===== src/rtl/cpu_pkg.sv =====
// Shared fetch-controller definitions: state encoding, halt opcode, opcode field.
package cpu_pkg;

    typedef enum logic [1:0] {
        IDLE  = 2'd0,
        RUN   = 2'd1,
        STALL = 2'd2,
        HALT  = 2'd3
    } fetch_state_e;

    localparam logic [4:0] HALT_OPC_DEF = 5'h1F;
    localparam int         OPC_HI       = 16;
    localparam int         OPC_LO       = 12;

endpackage


===== src/rtl/pc_reg.sv =====
// Program counter with redirect/increment next-pc mux; wraps modulo 2^AW.
module pc_reg
    import cpu_pkg::*;
#(
    parameter int             AW       = 8,
    parameter logic [AW-1:0]  RESET_PC = '0
) (
    input  logic          clk_i,
    input  logic          rst_i,
    input  logic          redirect_i,
    input  logic [AW-1:0] redirect_pc_i,
    input  logic          advance_i,
    output logic [AW-1:0] pc_o
);

    logic [AW-1:0] pc_q;
    logic [AW-1:0] pc_d;

    always_comb begin
        pc_d = pc_q;
        if (redirect_i) begin
            pc_d = redirect_pc_i;
        end else if (advance_i) begin
            pc_d = pc_q + AW'(1);
        end
    end

    always_ff @(posedge clk_i) begin
        if (rst_i) begin
            pc_q <= RESET_PC;
        end else begin
            pc_q <= pc_d;
        end
    end

    assign pc_o = pc_q;

endmodule


===== src/rtl/instr_fetch_ctrl.sv =====
// Instruction fetch controller: single-entry IR slot, stall, redirect, halt.
// Optional fetch counter port enabled by IFETCH_PERF_CNT_EN.
module instr_fetch_ctrl
    import cpu_pkg::*;
#(
    parameter int            AW       = 8,
    parameter int            IW       = 17,
    parameter logic [AW-1:0] RESET_PC = 8'h00,
    parameter logic [4:0]    HALT_OPC = HALT_OPC_DEF
) (
    input  logic          clk,
    input  logic          rst,
    input  logic          start,
    output logic [AW-1:0] imem_addr,
    input  logic [IW-1:0] imem_instr,
    input  logic          redirect,
    input  logic [AW-1:0] redirect_pc,
    output logic [IW-1:0] ir,
    output logic [AW-1:0] ir_pc,
    output logic          ir_valid,
    input  logic          ir_ready,
    output logic          halted
`ifdef IFETCH_PERF_CNT_EN
    ,
    output logic [15:0]   fetch_count
`endif
);

    fetch_state_e  state_q, state_d;
    logic [IW-1:0] ir_q, ir_d;
    logic [AW-1:0] ir_pc_q, ir_pc_d;
    logic          ir_valid_q, ir_valid_d;

    logic [AW-1:0] pc;
    logic          active;
    logic          slot_free;
    logic          do_redirect;
    logic          do_fetch;
    logic          opc_halt;

    assign active      = (state_q == RUN) || (state_q == STALL);
    assign slot_free   = !ir_valid_q || ir_ready;
    assign do_redirect = active && redirect;
    assign do_fetch    = active && !redirect && slot_free;
    assign opc_halt    = imem_instr[OPC_HI:OPC_LO] == HALT_OPC;

    pc_reg #(
        .AW       (AW),
        .RESET_PC (RESET_PC)
    ) u_pc_reg (
        .clk_i         (clk),
        .rst_i         (rst),
        .redirect_i    (do_redirect),
        .redirect_pc_i (redirect_pc),
        .advance_i     (do_fetch),
        .pc_o          (pc)
    );

    always_comb begin
        state_d    = state_q;
        ir_d       = ir_q;
        ir_pc_d    = ir_pc_q;
        ir_valid_d = ir_valid_q;
        unique case (state_q)
            IDLE: begin
                if (start) state_d = RUN;
            end
            RUN, STALL: begin
                if (do_redirect) begin
                    ir_valid_d = 1'b0;
                    state_d    = RUN;
                end else if (do_fetch) begin
                    ir_d       = imem_instr;
                    ir_pc_d    = pc;
                    ir_valid_d = 1'b1;
                    state_d    = opc_halt ? HALT : RUN;
                end else begin
                    state_d = STALL;
                end
            end
            HALT: begin
                // The halt instruction itself still drains to decode.
                if (ir_ready) ir_valid_d = 1'b0;
                if (start) state_d = RUN;
            end
            default: state_d = IDLE;
        endcase
    end

    always_ff @(posedge clk) begin
        if (rst) begin
            state_q    <= IDLE;
            ir_q       <= '0;
            ir_pc_q    <= '0;
            ir_valid_q <= 1'b0;
        end else begin
            state_q    <= state_d;
            ir_q       <= ir_d;
            ir_pc_q    <= ir_pc_d;
            ir_valid_q <= ir_valid_d;
        end
    end

`ifdef IFETCH_PERF_CNT_EN
    logic [15:0] fetch_cnt_q;

    always_ff @(posedge clk) begin
        if (rst) begin
            fetch_cnt_q <= '0;
        end else if (do_fetch) begin
            fetch_cnt_q <= fetch_cnt_q + 16'd1;
        end
    end

    assign fetch_count = fetch_cnt_q;
`endif

    assign imem_addr = pc;
    assign ir        = ir_q;
    assign ir_pc     = ir_pc_q;
    assign ir_valid  = ir_valid_q;
    assign halted    = state_q == HALT;

endmodule


===== config.mk =====
export PLATFORM = ihp-sg13g2
export DESIGN_NAME = instr_fetch_ctrl
export DESIGN_NICKNAME = d
export VERILOG_FILES = /design/src/rtl/cpu_pkg.sv /design/src/rtl/pc_reg.sv /design/src/rtl/instr_fetch_ctrl.sv
export SDC_FILE = /design/constraint.sdc
export NUM_CORES = 1
export LEC_CHECK = 0
export ABC_CLOCK_PERIOD_IN_PS = 2150
export BUFFER_PORTS_ARGS = -buffer_cell sg13g2_buf_2
export CORE_AREA = 18 18 99 102
export CTS_BUF_LIST = sg13g2_buf_2 sg13g2_buf_4 sg13g2_buf_8
export DETAILED_ROUTE_END_ITERATION = 7
export DIE_AREA = 0 0 117 120
export PLACE_DENSITY = 0.76
export SYNTH_ARGS = -nofsm -noshare
export SYNTH_HDL_FRONTEND = slang
export SYNTH_HIERARCHICAL = 1
export SYNTH_SLANG_ARGS = --single-unit
export TNS_END_PERCENT = 100

===== constraint.sdc =====
create_clock -name clk -period 2.15 [get_ports clk]
set_input_delay 0.1075 -clock clk [delete_from_list [all_inputs] [get_ports clk]]
set_output_delay 0.1075 -clock clk [all_outputs]
set_load 0.01 [all_outputs]

==> flow_metrics.env, run 1 <==
export IMPL_status="complete, no violations"
export IMPL_ff_latch_area_sq_um=1764
export IMPL_gp_congestion=0.5060
export IMPL_grt_max_degree=9
export IMPL_grt_pass1_vias=1612
export IMPL_p_leak_nw=157.9
export IMPL_syn_avg_cell_area_sq_um=16.37
export IMPL_total_power_mw=1.392
export IMPL_dpl_cell_area_sq_um=3995
export IMPL_synth_area_sq_um=3126
export IMPL_hold_violations=0
export IMPL_core_sq_um=6401
export IMPL_finalSetupTns_ns=0
export IMPL_end_kind="flip-flop"
export IMPL_postRouteAntennaNets=0
export IMPL_worstRegToRegCells=8
export IMPL_drive_gt1_share_pct=24.35
export IMPL_hp_class="input pin to flip-flop"
export IMPL_wl_metal3_mm=2.607
export IMPL_fillers=344
export IMPL_tightest_slew_ns=0.2858
export IMPL_wl_metal4_um=78
export IMPL_routed_via_density=4.932
export IMPL_h_tree_depth=3
export IMPL_hold_buffers=0
export IMPL_tapCellCount=0
export IMPL_drv_slew=0
export IMPL_layout_common_cells="buf_2 (64), dfrbpq_1 (36), tiehi (36), nand2_1 (33), a21oi_1 (33)"
export IMPL_cts_clk_slew_worst_paths_ns=0.04
export IMPL_multiInputGateArea_sq_um=1237
export IMPL_synth_largest_area_cell="dfrbpq_1"
export IMPL_tritoncts="built"
export IMPL_clk_latency_ns=0.22
export IMPL_synth_area_leaders="dfrbpq_1 (56%), a21oi_1 (9.6%), nand2_1 (7.7%), nand2b_1 (7.5%), o21ai_1 (2.3%)"
export IMPL_remaining_drc_errors=0
export IMPL_path_cells="xnor2_1, nor3_2, buf_1, buf_1, buf_1, buf_1, nand2b_1, a21oi_1"
export IMPL_max_freq_ghz=0.6891
export IMPL_slew_limit_headroom_pct=88.60
export IMPL_drt_total_wl_mm=5.999
export IMPL_wl_metal2_mm=3.313
export IMPL_synth_seq_cells=36
export IMPL_crit_path_start_kind="flip-flop"
export IMPL_cts_resized=0
export IMPL_antenna_found_initial=0
export IMPL_design_area_sq_um=4148
export IMPL_crit_path_end="ir_pc[4]"
export IMPL_cpMostUsedCell="buf_1"
export IMPL_vias=1519
export IMPL_crit_type="flip-flop to flip-flop"
export IMPL_crit_path_top_delay_cell="dfrbpq_1"
export IMPL_layout_nets=336
export IMPL_crit_arrival_ns=1.55
export IMPL_chipHeight_um=120
export IMPL_clkSinkCount=36
export IMPL_rsz0062_at_grt="false"
export IMPL_r2r_end="ir_pc[4]"
export IMPL_synth_distinct_cells=24
export IMPL_fin_crit_sh_pct=67.50
export IMPL_syn_to_final_growth_pct=32.68
export IMPL_ys_seq_area_share_pct=56.41
export IMPL_drt_pass1_iter_count=4
export IMPL_crit_path_start="state_q[1]"
export IMPL_synth_warnings=4
export IMPL_hold_depth=2
export IMPL_drv_fanout=0
export IMPL_setup_viol=0
export IMPL_num_antenna_cells=0
export IMPL_place_hpwl_mm=4.863
export IMPL_drt_initial_drc_count=35
export IMPL_dieArea_sq_um=14040
export IMPL_maxCapViolations=0
export IMPL_grtUsageTotal_pct=6.233
export IMPL_yosysTopAreaCellShare_pct=56.41
export IMPL_cts_buffer_depth=2
export IMPL_std_cell_rows=21
export IMPL_port_buffers=64
export IMPL_gr_total_overflow=0
export IMPL_start_util_pct=48.84
export IMPL_p_per_area_nw_per_um2=335.5
export IMPL_fin_skew_ns=0.005286
export IMPL_worst_ep_required_time_ns=2.25
export IMPL_mostFrequentLayoutCell="buf_2"
export IMPL_critPathMaxStageDelay_ns=0.25
export IMPL_path_max_fanout=8
export IMPL_fin_crit_ns=1.451
export IMPL_r2r_start="state_q[1]"
export IMPL_regToRegSetupSlack_ns=0.70
export IMPL_grt_pass1_wl_mm=9.640
export IMPL_root_buffer="buf_4"
export IMPL_die_w_um=117
export IMPL_io_pins=65
export IMPL_numCtsBuffers=9
export IMPL_peakVddDrop_v=0.008469
export IMPL_synthCells=191
export IMPL_wl_per_cell_um=19.48
export IMPL_cts_setup_buffers=0
[worst max-delay path, delay by kind of cell (launching register included)]
| family | cells | cell delay [ns] |
|---|---|---|
| and+or+nand+nor | 2 | 0.28 |
| buffers and inverters | 4 | 0.59 |
| AOI/OAI and AO/OA | 1 | 0.06 |
| xor gates and xnor gates | 1 | 0.15 |
| DFF | 1 | 0.25 |
[how the worst min path moves through the flow]
stage	from	end	slack, ns
floorplan	rst	u_pc_reg/pc_o[0]	0.16
detailed placement	imem_instr[4]	ir[4]	0.28
global placement	imem_instr[2]	ir[2]	0.28
CTS	imem_instr[4]	ir[4]	0.04
global route	imem_instr[3]	ir[3]	0.04
finish	rst	ir[3]	0.05
[registers in the layout, indices dropped and copies added (netlist names)]
register	cells
u_pc_reg/pc_o	8
ir_valid	1
state_q	2
ir	17
ir_pc	8
[report_power, final]
part           switching, mW  internal, mW
Clock                  0.154         0.159
Combinational         0.0629        0.0596
Sequential            0.0150         0.942
Total                  0.231          1.16
[layout make-up]
| cell class | instances | share of cell area [%] |
|---|---|---|
| Clock inverter | 4 | 0.5249 |
| Sequential cell | 36 | 42.52 |
| Inverter | 8 | 1.050 |
| Clock buffer | 9 | 3.150 |
| Timing Repair Buffer | 79 | 16.62 |
| Tie cell | 36 | 6.299 |
| Multi-Input combinational cell | 136 | 29.83 |
[per-stage QoR]
stage	instances	utilization, %	hold slack [ns]	worst slack, ns
global placement	295	62.42	0.2760	0.7796
CTS	308	64.80	0.04436	0.7045
global route	308	64.80	0.04104	0.5591
detailed placement	295	62.42	0.2786	0.7164
finish	308	64.80	0.05136	0.6987
floorplan	225	-	0.1602	0.8723
[metal layers]
layer,up-vias,track usage (%),part of all wire [%]
Metal1,853,-,-
Metal4,0,0,1.3
Metal3,9,9.508,43
Metal2,657,16.43,55
Metal5,-,0,0
[cell families after synthesis]
logic type / Yosys count / share of synthesized area, %
XOR/XNOR: 7 / 3.250
flip-flops: 36 / 56.41
AND/OR/NAND/NOR: 85 / 23.22
other: 2 / 0.4643
AO/OA/AOI/OAI: 44 / 13.12
buffers and inverters: 17 / 3.540
[synthesized netlist by cell type, drive strengths merged]
| cell | instances |
|---|---|
| o21ai | 8 |
| buf | 9 |
| a21o | 1 |
| nor3 | 5 |
| tiehi | 2 |
| nor2b | 4 |
| a21oi | 33 |
| a22oi | 1 |
| xor2 | 3 |
| and4 | 2 |
| nand4 | 1 |
| a221oi | 1 |
| nand2 | 33 |
| nor4 | 1 |
| xnor2 | 4 |
| nor2 | 5 |
| dfrbpq | 36 |
| nand3 | 5 |
| inv | 8 |
| and2 | 3 |
| nand2b | 26 |
Note: power is estimated with default switching activity, not from simulation.
==> inputs of run 2 (changes only) <==
--- a/config.mk
+++ b/config.mk
@@ -5,13 +5,14 @@
 export SDC_FILE = /design/constraint.sdc
 export NUM_CORES = 1
 export LEC_CHECK = 0
-export ABC_CLOCK_PERIOD_IN_PS = 2150
+export ABC_AREA = 1
+export ABC_CLOCK_PERIOD_IN_PS = 1450
 export BUFFER_PORTS_ARGS = -buffer_cell sg13g2_buf_2
-export CORE_AREA = 18 18 99 102
+export CORE_AREA = 18 18 103 106
 export CTS_BUF_LIST = sg13g2_buf_2 sg13g2_buf_4 sg13g2_buf_8
 export DETAILED_ROUTE_END_ITERATION = 7
-export DIE_AREA = 0 0 117 120
-export PLACE_DENSITY = 0.76
+export DIE_AREA = 0 0 121 124
+export PLACE_DENSITY = 0.75
 export SYNTH_ARGS = -nofsm -noshare
 export SYNTH_HDL_FRONTEND = slang
 export SYNTH_HIERARCHICAL = 1
==> constraint.sdc (replaced) <==
create_clock -name clk -period 1.45 [get_ports clk]
set_input_delay 0.0725 -clock clk [delete_from_list [all_inputs] [get_ports clk]]
set_output_delay 0.0725 -clock clk [all_outputs]
set_load 0.01 [all_outputs]
==> run 2 against run 1 <==
Net effect:
- sequential power grew 52%
- combinational power increased by 100%
- fmax up 26%
- via count increased by 20%
- setup slack worse by 0.40 ns
- global-route usage rose by 0.56 points
- largest power group unchanged
==> flow_metrics.env, run 2 <==
export IMPL_status="complete, no violations"
export IMPL_crit_path_start="state_q[1]"
export IMPL_hold_buffers=0
export IMPL_peakVddDrop_v=0.003719
export IMPL_remaining_drc_errors=0
export IMPL_hp_start="rst"
export IMPL_ff_latch_area_sq_um=1764
export IMPL_syn_avg_cell_area_sq_um=13.82
export IMPL_ys_seq_area_share_pct=50.66
export IMPL_cts_buffer_depth=2
export IMPL_fin_ws_ns=0.2983
export IMPL_clk_latency_ns=0.22
export IMPL_yosysTopAreaCellShare_pct=50.66
export IMPL_slew_limit_headroom_pct=87.27
export IMPL_post_synth_top_count_cell="nor2_1"
export IMPL_die_w_um=121
export IMPL_synth_area_leaders="dfrbpq_1 (51%), nor2_1 (12%), nand2_1 (8.3%), nand4_1 (7.8%), inv_1 (5.9%)"
export IMPL_grt_pass1_wl_mm=11.40
export IMPL_gr_total_overflow=0
export IMPL_r2r_start="state_q[1]"
export IMPL_drt_initial_drc_count=117
export IMPL_chipHeight_um=124
export IMPL_drv_fanout=0
export IMPL_total_power_mw=2.160
export IMPL_place_ws_ns=0.3207
export IMPL_hold_depth=2
export IMPL_drive_gt1_share_pct=20.16
export IMPL_tightest_slew_ns=0.3193
export IMPL_syn_to_final_growth_pct=29.44
export IMPL_p_int_mw=1.762
export IMPL_end_kind="flip-flop"
export IMPL_synth_area_sq_um=3482
export IMPL_ys_top_cells_by_count="nor2_1 (58), nand2_1 (40), inv_1 (38), dfrbpq_1 (36), nand4_1 (25)"
export IMPL_fin_crit_ns=1.152
export IMPL_crit_path_start_kind="flip-flop"
export IMPL_synth_distinct_cells=21
export IMPL_synthCells=252
export IMPL_fin_skew_ns=0.004437
export IMPL_crit_arrival_ns=1.23
export IMPL_drt_pass1_iter_count=4
export IMPL_wl_per_cell_um=18.59
export IMPL_vias=1823
export IMPL_min_to="u_pc_reg/pc_o[5]"
export IMPL_mostFrequentLayoutCell="buf_2"
export IMPL_regToRegSetupSlack_ns=0.30
export IMPL_cts_resized=0
export IMPL_synth_ff_type="dfrbpq_1"
export IMPL_dieArea_sq_um=15000
export IMPL_layout_common_cells="buf_2 (64), nor2_1 (58), inv_1 (42), nand2_1 (40)"
export IMPL_postRouteAntennaNets=0
export IMPL_tapCellCount=0
export IMPL_p_seq_share_pct=67.0
export IMPL_setup_viol=0
export IMPL_fillers=441
export IMPL_hold_violations=0
export IMPL_p_leak_nw=187.9
export IMPL_switchingPower_mw=0.3979
export IMPL_grt_max_degree=9
export IMPL_combPwrFrac_pct=11.5
export IMPL_path_max_fanout=8
export IMPL_tritoncts="built"
export IMPL_start_util_pct=47.41
export IMPL_p_per_area_nw_per_um2=479.3
export IMPL_multiInputGateArea_sq_um=1390
export IMPL_core_sq_um=7345
export IMPL_drt_total_wl_mm=6.915
export IMPL_numCtsBuffers=9
export IMPL_worstRegToRegCells=7
export IMPL_clkPwrFrac_pct=21.5
export IMPL_layout_nets=400
export IMPL_drv_slew=0
export IMPL_grtUsageTotal_pct=6.789
export IMPL_place_hpwl_mm=5.674
export IMPL_cts_clk_slew_worst_paths_ns=0.04
export IMPL_routed_via_density=4.901
export IMPL_maxCapViolations=0
export IMPL_fin_crit_sh_pct=79.42
export IMPL_root_buffer="buf_4"
export IMPL_cts_setup_buffers=0
export IMPL_crit_type="flip-flop to flip-flop"
export IMPL_h_tree_depth=3
export IMPL_worst_ep_required_time_ns=1.53
export IMPL_synth_warnings=4
export IMPL_num_antenna_cells=0
export IMPL_max_freq_ghz=0.8683
export IMPL_antenna_found_initial=0
export IMPL_p_sw_share_pct=18.42
export IMPL_std_cell_rows=23
export IMPL_rsz0062_at_grt="false"
export IMPL_synth_largest_area_cell="dfrbpq_1"
export IMPL_largest_reg_flops=17
export IMPL_hp_class="input pin to flip-flop"
export IMPL_grt_pass1_vias=1935
export IMPL_io_pins=65
export IMPL_port_buffers=64
export IMPL_finalSetupTns_ns=0
export IMPL_gp_congestion=0.4940
export IMPL_r2r_end="u_pc_reg/pc_o[1]"
export IMPL_synth_seq_cells=36
export IMPL_clkSinkCount=36
-- run 2: power by group through the flow --
stage          Combinational [mW]  Sequential (mW)  Clock, mW
2_1_floorplan               0.131             1.47          0
3_3_place_gp                0.246             1.46          0
3_5_place_dp                0.250             1.46          0
4_1_cts                     0.250             1.45      0.479
5_1_grt                     0.284             1.45      0.524
6_report                    0.248             1.45      0.465
-- run 2: routing by layer --
metal   track usage (%)  routed length [um]  part of all wire, %
Metal2            17.92                3969                   57
Metal3            10.01                2850                   41
Metal4                0                  94                  1.4
Metal5                0                   0                    0
-- run 2: how the worst max path moves through the flow --
stage               slack [ns]  depth (start not counted)               end
floorplan                 0.18                          8  u_pc_reg/pc_o[4]
global placement          0.32                          7             ir[9]
detailed placement        0.32                          7            ir[13]
CTS                       0.30                          7  u_pc_reg/pc_o[1]
global route              0.08                          7  u_pc_reg/pc_o[1]
finish                    0.30                          7  u_pc_reg/pc_o[1]
-- run 2: kinds of logic (layout without fill, tap and decap cells) --
kind of cell    after synthesis  count (layout)  share of synthesized area, %
simple gates                144             144                         34.19
buf+inv                      50             136                         9.016
xor+xnor                      1               1                        0.4169
other cells                   2              36                        0.4169
compound gates               19              19                         5.308
flops                        36              36                         50.66
-- run 2: area by class of cell --
| class | instances | share of cell area [%] |
|---|---|---|
| tie cells | 36 | 5.797 |
| flip-flops and latches | 36 | 39.13 |
| multi-input cells | 164 | 30.84 |
| clock buffers | 9 | 2.899 |
| clock inverters | 4 | 0.4831 |
| inverters | 39 | 4.750 |
| repair buffers | 84 | 16.10 |
-- run 2: per-stage QoR --
stage / util [%] / cell area [sq um] / std cells / hold WS [ns]
2_1_floorplan: - / 3729 / 286 / 0.1252
3_3_place_gp: 59.29 / 4355 / 359 / 0.2568
3_5_place_dp: 59.29 / 4355 / 359 / 0.2558
4_1_cts: 61.36 / 4507 / 372 / 0.01815
5_1_grt: 61.36 / 4507 / 372 / 0.02346
6_report: 61.36 / 4507 / 372 / 0.02013
-- run 2: worst max-delay path: stages (launching register included) --
cell and delay [ns]:
dfrbpq_1 0.21, nand2_1 0.05, inv_1 0.08, nor3_1 0.22, nor2_1 0.22, a21oi_1 0.10, nor2_1 0.05, nor4_1 0.09
